`config.mk`:
```
export PLATFORM = ihp-sg13g2
export DESIGN_NAME = mips32_fetch_queue
export DESIGN_NICKNAME = d
export VERILOG_FILES = /design/src/rtl/mips32_pkg.sv /design/src/rtl/mips32_sync_fifo.sv /design/src/rtl/mips32_fetch_queue.sv
export SDC_FILE = /design/constraint.sdc
export NUM_CORES = 1
export LEC_CHECK = 0
export BUFFER_PORTS_ARGS = -buffer_cell sg13g2_buf_2
export CAP_MARGIN = 30
export CORE_ASPECT_RATIO = 1.4
export CORE_UTILIZATION = 35
export DETAILED_ROUTE_END_ITERATION = 10
export GPL_ROUTABILITY_DRIVEN = 1
export PLACE_DENSITY_LB_ADDON = 0.15
export RECOVER_POWER = 100
export SLEW_MARGIN = 20
export SYNTH_ARGS = -nofsm -noshare
export SYNTH_HDL_FRONTEND = slang
export SYNTH_SLANG_ARGS = --single-unit
export TNS_END_PERCENT = 30
```
`constraint.sdc`:
```
create_clock -name clk -period 1.85 [get_ports clk]
set_input_delay 0 -clock clk [delete_from_list [all_inputs] [get_ports clk]]
set_output_delay 0 -clock clk [all_outputs]
set_load 0.05 [all_outputs]
```
`src/rtl/mips32_pkg.sv`:
```
// mips32_pkg: shared MIPS32 opcodes, instruction-type codes and fetch-stage types
package mips32_pkg;
    localparam logic [5:0] OP_ADD  = 6'd0;
    localparam logic [5:0] OP_SUB  = 6'd1;
    localparam logic [5:0] OP_AND  = 6'd2;
    localparam logic [5:0] OP_OR   = 6'd3;
    localparam logic [5:0] OP_XOR  = 6'd4;
    localparam logic [5:0] OP_SLL  = 6'd5;
    localparam logic [5:0] OP_SRL  = 6'd6;
    localparam logic [5:0] OP_SLT  = 6'd7;
    localparam logic [5:0] OP_ADDI = 6'd8;
    localparam logic [5:0] OP_SUBI = 6'd9;
    localparam logic [5:0] OP_LW   = 6'd10;
    localparam logic [5:0] OP_SW   = 6'd11;
    localparam logic [5:0] OP_BEQZ = 6'd12;
    localparam logic [5:0] OP_HLT  = 6'd63;

    typedef enum logic [2:0] {RR_ALU, RM_ALU, LOAD, STORE, BRANCH, HALT} instr_type_t;

    typedef enum logic [1:0] {IDLE, REQ, DISCARD} fetch_state_t;

    typedef struct packed {
        logic [31:0] ir;
        logic [31:0] npc;
    } fetch_entry_t;
endpackage

```
`src/rtl/mips32_sync_fifo.sv`:
```
// mips32_sync_fifo: synchronous FIFO with push, pop and flush
// Ports: clk, rst (sync, active-high), push/wdata, pop/rdata (head, zero when empty),
//        flush (clears contents, wins over push/pop), count, full, empty.
module mips32_sync_fifo #(
    parameter int DEPTH = 4,
    parameter int W = 64,
    localparam int AW = $clog2(DEPTH),
    localparam int CW = AW + 1
) (
    input  logic          clk,
    input  logic          rst,
    input  logic          push,
    input  logic [W-1:0]  wdata,
    input  logic          pop,
    input  logic          flush,
    output logic [W-1:0]  rdata,
    output logic [CW-1:0] count,
    output logic          full,
    output logic          empty
);
    logic [W-1:0] mem [DEPTH];
    logic [AW-1:0] wr_ptr, rd_ptr;
    logic do_push, do_pop;

    assign do_push = push && !full && !flush;
    assign do_pop = pop && !empty && !flush;
    assign full = count == CW'(DEPTH);
    assign empty = count == '0;
    assign rdata = empty ? '0 : mem[rd_ptr];

    always_ff @(posedge clk) begin
        if (rst || flush) begin
            wr_ptr <= '0;
            rd_ptr <= '0;
            count <= '0;
        end else begin
            if (do_push) wr_ptr <= wr_ptr + AW'(1);
            if (do_pop) rd_ptr <= rd_ptr + AW'(1);
            count <= count + CW'(do_push) - CW'(do_pop);
        end
    end

    always_ff @(posedge clk)
        if (do_push) mem[wr_ptr] <= wdata;
endmodule

```
`src/rtl/mips32_fetch_queue.sv`:
```
// mips32_fetch_queue: instruction-fetch front end feeding the ID stage
// Ports: clk, rst (sync, active-high);
//        imem_req/imem_addr/imem_ack/imem_rdata: word-read handshake to instruction memory;
//        redirect_valid/redirect_pc: taken-branch flush from EX; halt: stop new issues;
//        id_valid/id_ready/id_ir/id_npc: buffered instruction and fetch address + 1 to ID.
module mips32_fetch_queue
    import mips32_pkg::*;
#(
    parameter int DEPTH = 4,
    parameter int ADDR_W = 10,
    parameter logic [31:0] RESET_PC = 32'd0
) (
    input  logic              clk,
    input  logic              rst,
    output logic              imem_req,
    output logic [ADDR_W-1:0] imem_addr,
    input  logic              imem_ack,
    input  logic [31:0]       imem_rdata,
    input  logic              redirect_valid,
    input  logic [31:0]       redirect_pc,
    input  logic              halt,
    output logic              id_valid,
    input  logic              id_ready,
    output logic [31:0]       id_ir,
    output logic [31:0]       id_npc
);
    localparam int CW = $clog2(DEPTH) + 1;

    fetch_state_t state, state_nxt;
    logic [31:0] pc, pc_nxt;
    logic [ADDR_W-1:0] old_addr;
    logic push, pop, flush, full, empty;
    logic [CW-1:0] count;
    fetch_entry_t wentry, head;

    assign pop = id_valid && id_ready;
    assign imem_req = state != IDLE;
    // A discarded request keeps presenting the address it was issued with.
    assign imem_addr = state == DISCARD ? old_addr : pc[ADDR_W-1:0];
    assign wentry = '{ir: imem_rdata, npc: pc + 32'd1};
    assign id_valid = !empty;
    assign id_ir = head.ir;
    assign id_npc = head.npc;

    mips32_sync_fifo #(.DEPTH(DEPTH), .W($bits(fetch_entry_t))) u_fifo (
        .clk(clk),
        .rst(rst),
        .push(push),
        .wdata(wentry),
        .pop(pop),
        .flush(flush),
        .rdata(head),
        .count(count),
        .full(full),
        .empty(empty)
    );

    always_comb begin
        state_nxt = state;
        pc_nxt = pc;
        push = 1'b0;
        flush = 1'b0;
        case (state)
            IDLE:
                if (redirect_valid) begin
                    pc_nxt = redirect_pc;
                    flush = 1'b1;
                end else if (!halt && !full) state_nxt = REQ;
            REQ:
                if (redirect_valid) begin
                    pc_nxt = redirect_pc;
                    flush = 1'b1;
                    state_nxt = !imem_ack ? DISCARD : halt ? IDLE : REQ;
                end else if (imem_ack) begin
                    push = 1'b1;
                    pc_nxt = pc + 32'd1;
                    // Keep issuing only if the FIFO will still have room after this push.
                    state_nxt = (!halt && (pop || count < CW'(DEPTH - 1))) ? REQ : IDLE;
                end
            DISCARD: begin
                if (redirect_valid) begin
                    pc_nxt = redirect_pc;
                    flush = 1'b1;
                end
                if (imem_ack) state_nxt = IDLE;
            end
            default: state_nxt = IDLE;
        endcase
    end

    always_ff @(posedge clk) begin
        if (rst) begin
            state <= IDLE;
            pc <= RESET_PC;
            old_addr <= RESET_PC[ADDR_W-1:0];
        end else begin
            state <= state_nxt;
            pc <= pc_nxt;
            old_addr <= imem_addr;
        end
    end
endmodule

```
======== Yosys cells after proc, flatten, opt, wreduce, memory -nomap -nowiden ========
Memory sizes are Yosys's and may differ from the RTL's. A register that Yosys moved wholly into a read port is not among the register bits.
Cells that the tools add are included.
word-level totals
  flip-flop bits (word level) ............. 51
  memories kept ........................... 1
  RAM bits ................................ 256
memory list
  name        depth  width  rd ports  clocked after Yosys merged registers in  write ports  line                    text
  u_fifo.mem  4      64     1         1                                        1            mips32_sync_fifo.sv:21  logic [W-1:0] mem [DEPTH];
cells by class
  eq/ne operators ......................... 8
  add/sub/neg operators ................... 5
  magnitude comparators ................... 1
  muxes and demuxes ....................... 24
  reductions and logical operators ........ 21
operator list
  operator                                                    number
  two-way mux 32 bit                                          3
  two-way mux 64 bit                                          1
  one-hot mux 32 bit (2 select lines)                         1
  adder 32 x 1 -> 32 bit, second input constant               1
  two-way mux 2 bit                                           8
  two-way mux 10 bit                                          1
  two-way mux 1 bit                                           9
  logical AND 1 bit                                           7
  != test 2 bit, second input constant                        3
  one-hot mux 2 bit (3 select lines)                          1
  adder 2 x 1 -> 2 bit, second input constant                 2
  logical NOT 1 bit                                           4
  AND reduction 4 bit                                         1
  nonzero test 2 bit                                          2
  adder 3 x 1 -> 3 bit                                        1
  == test 3 bit, second input constant                        1
  logical NOT 3 bit                                           1
  less-than comparator 3 x 2 -> 1 bit, second input constant  1
  != test 3 bit, second input constant                        1
  AND reduction 3 bit                                         1
  OR reduction 3 bit                                          1
  subtractor 3 x 1 -> 3 bit                                   1
  == test 2 x 1 -> 1 bit, second input constant               1
  == test 2 bit, second input constant                        1
  other kinds (4)                                             5

======== Depth between registers and ports, before layout ========
Gate-level depths: netlist (run 1).
  depth in word-level cells ............... 9
  gate-level depth with buffers ........... 10
  depth with buffers taken out ............ 5

======== By module ========
From an unflattened synthesis (run 1), not the netlist that was laid out.
unflattened totals
  cells, all modules ...................... 1210
  area, all modules ....................... 28639.5 um2
by module, submodules not included
  module              area an instance (um2)  times used  cells an instance
  mips32_sync_fifo    22389.7                 1           755
  mips32_fetch_queue  6249.9                  1           455

======== Worst setup path before layout (run 1) ========
Ideal clock, no wire load.
  path type ............................... reg-to-reg
  start point ............................. reg pc[2]
  end point ............................... mem u_fifo.mem[0][25]
  arrival ................................. 1.276 ns
  setup slack ............................. 0.446 ns
  period minus slack after synthesis ...... 1.404 ns
  setup time .............................. 0.128 ns
  buffers on the path ..................... 3
  stages on the path, launching flop included .. 9
  cells stage by stage .................... dfrbpq_1 > buf_8 > and4_1 > buf_8 > nand4_1 > buf_4 > nor4_2 > xnor2_1 > a21oi_1
on the way
  word-level cells in the longest chain between the ends .. 1
RTL lines
  item                    line                      text
  from (decl)             mips32_fetch_queue.sv:30  logic [31:0] pc, pc_nxt;
  from (signal assigned)  mips32_fetch_queue.sv:98  pc <= pc_nxt;
  adder 32 x 1 -> 32 bit  mips32_fetch_queue.sv:40  assign wentry = '{ir: imem_rdata, npc: pc + 32'd1};
  to (decl)               mips32_sync_fifo.sv:21
No other way between the ends.

======== Worst setup path in the final report (run 1) ========
  start point ............................. reg pc[0]
  end point ............................... mem u_fifo.mem[2][12]
Same word-level chain as after synthesis.

==> results.yml, run 1 <==
clocking:
  clk_latency_ps: 270
  cts.sinks: 309
  cts_tree: "built"
  htreeDepth: 3
  cts-buffers-inserted: 48
  max-clock-path-buffers: 3
  cts.clk_slew.worst_paths_ps: 30
  clockRootBuffer: "buf_16"
worst_setup_path:
  critical_path_required_ps: 1980
  crit_cells: 6
  path_cells: "buf_1 > nand4_1 > buf_1 > nor4_1 > xnor2_1 > a21oi_1"
  cp.arrival_ps: 1800
  path_common_cell: "buf_1"
  rrSetupSlack_ps: 190
  crit_path_start: "pc[0]$_SDFFE_PP0P_"
  path_buf_inv: 2
  endpoint_kind: "flip-flop"
  worst-r2r-cell-count: 6
  cpLargestDelayFamily: "simple AND/OR/NAND/NOR gates"
  r2r-end: "u_fifo.mem[2][12]$_DFFE_PP_"
  critPathKind: "reg2reg"
  endpoint: "u_fifo.mem[2][12]$_DFFE_PP_"
  r2r_start: "pc[0]$_SDFFE_PP0P_"
  crit_fanout: 8
  start_kind: "flip-flop"
  max_stage_delay_ps: 330
  timing.critical_path.slowest_stage_cell: "xnor2_1"
placement:
  place_ws_ps: 83.6
  place_congestion: 0.505
  port_buffers: 145
  dpl_cell_area_um2: 31300
  hpwl_um: 40900
sta:
  max_freq_mhz: 601
  min_period_ps: 1660
  hold_viol_final: 0
  setup_tns_ps: 0
  min_period_over_period_pct: 90.0
  finalSetupViolCount: 0
  hold_ws_ps: 44.3
  rsz0062_at_grt: "no"
  drv_slew: 0
  slew_headroom_pct: 81.3
  worst_pin_slew_ps: 468
  fin_ws_ps: 185
  finClkSkew_ps: 4.94
  drv_fanout: 0
layout:
  nFillCells: 4562
  antennaDiodeCount: 0
  final_area_um2: 34400
  layout.nets: 1984
  drive_gt1_share_pct: 9.46
  fin_util_pct: 44.2
  area_growth_pct: 25.1
yosys:
  synthTopCellsByCount: "309 x dfrbpq_1, 149 x mux2_1, 98 x nor2_1, 97 x a21oi_1, 94 x o21ai_1"
  netlist_instances: 1320
  yosysWarnings: 1
  ys_types: 32
  ys_seq_elements: 309
  synthesis.area_um2: 27500
  syn_area_per_cell_um2: 20.8
  yosysMostFrequentCell: "dfrbpq_1"
  synthTopCellsByArea: "dfrbpq_1 55%, mux2_1 9.8%, mux4_1 8.9%, a21oi_1 3.2%, o21ai_1 3.1%"
  synth_top_area_share_pct: 55.0
  synth_top_area_cell: "dfrbpq_1"
  synthFlopType: "dfrbpq_1"
  synth-seq-area-share_pct: 55.0
routing:
  wl_per_cell_um: 28.4
  via_per_inst: 5.70
  antenna_left: 0
  wirelength_um: 54400
  num_vias: 10900
  firstDrtPassIters: 4
  drcViolationCount: 0
  drt_iter0_drc: 430
status:
  outcome: "finished, final reports clean"
die:
  die_h_um: 367
  taps: 0
  fp.dieW_um: 272
  io_pins: 146
  rows: 87
  start_util_pct: 35.4
  die_area_um2: 99800
  coreArea_um2: 77800
worst_hold_path:
  hold_start: "redirect_pc[21]"
  hold_path_class: "in2reg"
job:
  drv_cap: 0
global_routing:
  grt_pass1_vias: 12000
  grt_pass1_wl_um: 84200
  grt_max_degree: 9
  track_usage_pct: 7.20
  antenna_found_initial: 0
  overflow: 0
pwr:
  vdd.ir_drop.worst_v: 0.00998
  p_leak_uw: 2.92
  p_per_area_nw_per_um2: 497
-- report_power, final --
| group | switching (µW) | internal (µW) | total, µW |
|---|---|---|---|
| Combinational | 509 | 828 | 1340 |
| Clock | 2040 | 3890 | 5940 |
| Sequential | 178 | 9670 | 9850 |
-- registers in the layout, summed over array words and instances (netlist names), named ones only --
signal,flops
u_fifo.count,3
state,2
old_addr,10
u_fifo.rd_ptr,2
u_fifo.mem,256
pc,32
u_fifo.wr_ptr,2
-- worst reg2reg max path: stages (launching register included) --
cell and delay [ps]:
dfrbpq_1 170, buf_1 180, nand4_1 200, buf_1 200
nor4_1 320, xnor2_1 330, a21oi_1 120
-- cell type report --
class | count | area, µm² | share of cell area, %
Clock buffer | 50 | 2250 | 6.53
Tie cell | 309 | 2240 | 6.51
Multi-Input combinational cell | 861 | 11200 | 32.5
Timing Repair Buffer | 364 | 3500 | 10.2
Sequential cell | 309 | 15100 | 44.0
Inverter | 21 | 114 | 0.332
-- layout by cell type, fill, tap and decap left out, types with 58 or more instances in the layout --
cell / count
mux2_1: 149
nor2_1: 98
nand2_1: 89
buf_1: 177
mux4_1: 64
buf_2: 119
a21oi_1: 97
nor2b_1: 78
dlygate4sd3_1: 58
tiehi: 309
dfrbpq_1: 309
o21ai_1: 94
-- layer usage --
metal   up-vias  share of wire [%]  track usage (%)  routed length, µm
Metal5        -                  0                0                  0
Metal3      124                 46             12.0              25100
Metal1     5868                  -                -                  -
Metal4        0                1.9           0.0684               1010
Metal2     4927                 52             17.2              28200
-- how the worst min path moves through the flow --
| stage | endpoint | slack [ps] | cells after the start |
|---|---|---|---|
| 3_3_place_gp | state[1]$_SDFFE_PP0P_ | 190 | 2 |
| 3_5_place_dp | state[1]$_SDFFE_PP0P_ | 200 | 2 |
| 5_1_grt | pc[2]$_SDFFE_PP0P_ | 10 | 5 |
| 6_report | pc[21]$_SDFFE_PP0P_ | 40 | 4 |
| 2_1_floorplan | state[1]$_SDFFE_PP0P_ | 60 | 1 |
| 4_1_cts | pc[2]$_SDFFE_PP0P_ | 4 | 5 |
-- per-stage QoR --
step           power, µW  cells
5_1_grt            17600   1914
6_report           17100   1914
2_1_floorplan      10900   1628
4_1_cts            17300   1913
3_5_place_dp       11200   1805
3_3_place_gp       11200   1805
-- repair_timing --
| action | in CTS | in global routing |
|---|---|---|
| hold buffers | 58 | 0 |
| gates resized for setup | 0 | 0 |
| setup endpoints to repair | 0 | 8 |
| hold endpoints to repair | 153 | 0 |
| setup buffers | 0 | 1 |
-- cells by family (layout without fill, tap and decap cells) --
logic type,after synthesis,in the layout,synth area share (%)
AOI/OAI and AO/OA,225,225,7.86
and+or+nand+nor,388,388,12.3
buffers and inverters,149,435,4.29
xor gates and xnor gates,35,35,1.85
muxes,213,213,18.7
other,1,309,0.0264
DFF,309,309,55.0
(Power assumes the default switching activity.)
==> run 2, diff against run 1 <==
Settings changed: PLACE_DENSITY_LB_ADDON 0.15 to default.
==> run 2 against run 1 <==
Net effect:
- clock power about the same
- sequential power about the same
- wire length decreased by 2.0%
- hold slack got worse by 5.5 ps
- power about the same
- sequential cell count unchanged
- setup slack got worse by 54 ps
- clock skew increased by 6.8 ps
- count of clock-buffer cells in the layout unchanged
==> results.yml, run 2 (same netlist as run 1, synthesis figures left out) <==
layout:
  multi_input_area_um2: 11200
  largest_reg_flops: 256
  layout.nets: 1992
  regMostFlops: "u_fifo.mem"
  seq_area_um2: 15100
  final_cell_mix: "309 x dfrbpq_1, 309 x tiehi, 186 x buf_1"
  nFillCells: 4570
  largestRegisters: "u_fifo.mem (256), pc (32), old_addr (10)"
  drive_gt1_share_pct: 9.31
  antennaDiodeCount: 0
  area_growth_pct: 25.4
worst_setup_path:
  critPathKind: "reg2reg"
  critical_path_required_ps: 2010
  endpoint_kind: "flip-flop"
  cp.arrival_ps: 1870
  crit_fanout: 8
  rrSetupSlack_ps: 130
  start_kind: "flip-flop"
routing:
  wl_per_cell_um: 27.7
  drt_iter0_drc: 462
  wirelength_um: 53200
  firstDrtPassIters: 4
  num_vias: 10900
  antenna_left: 0
  via_per_inst: 5.69
  drcViolationCount: 0
die:
  die_area_um2: 99800
  rows: 87
  die_h_um: 367
  start_util_pct: 35.4
  coreArea_um2: 77800
  fp.dieW_um: 272
  taps: 0
  io_pins: 146
pwr:
  power_uw: 17100
  vdd.ir_drop.worst_v: 0.00516
  p_per_area_nw_per_um2: 497
  p_leak_uw: 2.91
sta:
  min_period_over_period_pct: 92.9
  min_period_ps: 1720
  slew_headroom_pct: 83.9
  max_freq_mhz: 582
  worst_pin_slew_ps: 404
  drv_fanout: 0
  drv_slew: 0
  finalSetupViolCount: 0
  finClkSkew_ps: 11.7
  rsz0062_at_grt: "no"
  hold_viol_final: 0
  setup_tns_ps: 0
placement:
  hpwl_um: 40500
  place_congestion: 0.505
  port_buffers: 145
clocking:
  htreeDepth: 3
  cts_tree: "built"
  cts-buffers-inserted: 48
  clockRootBuffer: "buf_16"
  max-clock-path-buffers: 3
  clk_latency_ps: 280
  postCtsSetupBuffers: 0
  cts.clk_slew.worst_paths_ps: 30
  cts.sinks: 309
worst_hold_path:
  hold_path_class: "in2reg"
job:
  drv_cap: 0
global_routing:
  antenna_found_initial: 0
  grt_pass1_vias: 12000
  overflow: 0
  track_usage_pct: 7.04
  grt_max_degree: 9
  grt_pass1_wl_um: 82500
status:
  outcome: "finished, final reports clean"
==> run 2: changes by cell type in the layout (fill, tap and decap cells not counted) <==
| cell | previous run | this run |
|---|---|---|
| nor4_1 | 9 | 7 |
| buf_1 | 177 | 186 |
| nor4_2 | 1 | 3 |
| buf_4 | 5 | 2 |
| dlygate4sd3_1 | 58 | 61 |
| buf_2 | 119 | 118 |
==> run 2: power by group <==
part           internal, µW  switching [µW]  total, µW
Sequential             9670             180       9850
Clock                  3890            2040       5940
Combinational           831             514       1340
==> run 2: area by class of cell <==
type                    count  area share (%)
clock buffers              50            6.51
flip-flops and latches    309            43.9
multi-input cells         861            32.5
inverters                  21           0.331
tie cells                 309            6.50
repair buffers            372            10.3
==> run 2: through the flow <==
| step | setup WS (ps) | area [µm²] | util, % | hold WS, ps | std cells |
|---|---|---|---|---|---|
| 6_report | 132 | 34500 | 44.3 | 38.8 | 1922 |
| 5_1_grt | 9.29 | 34500 | 44.3 | 3.17 | 1922 |
| 4_1_cts | 42.2 | 34600 | 44.5 | 2.58 | 1922 |
| 3_5_place_dp | 58.7 | 31400 | 40.3 | 181 | 1811 |
| 3_3_place_gp | 158 | 31400 | 40.3 | 176 | 1811 |
| 2_1_floorplan | 446 | 29800 | - | 58.7 | 1628 |
==> run 2: routing by layer <==
metal / global-route usage [%] / up-vias / wire length [µm]
Metal5: 0 / - / 0
Metal4: 0.00854 / 0 / 736
Metal3: 11.4 / 111 / 24000
Metal2: 17.3 / 4950 / 28500
Metal1: - / 5870 / -
==> run 2: critical path: stages (launching register included) <==
cell	delay (ps)
dfrbpq_1	170
buf_1	130
and2_1	140
nor2_1	290
nand2b_1	320
o21ai_1	160
dlygate4sd3_1	400
==> run 2: worst paths after layout <==
| path | from | to | cells past startpoint |
|---|---|---|---|
| min | redirect_pc[14] | pc[14]$_SDFFE_PP0P_ | 5 |
| min reg2reg | u_fifo.mem[1][31]$_DFFE_PP_ | u_fifo.mem[1][31]$_DFFE_PP_ | 2 |
| max | state[0]$_SDFFE_PP0P_ | pc[16]$_SDFFE_PP0P_ | 6 |
| max reg2reg | state[0]$_SDFFE_PP0P_ | pc[16]$_SDFFE_PP0P_ | 6 |
==> run 2: timing repair <==
action,CTS,global route
resized for setup,0,2
endpoints found under the hold margin,156,0
hold buffers,61,0
setup endpoints to repair,0,6
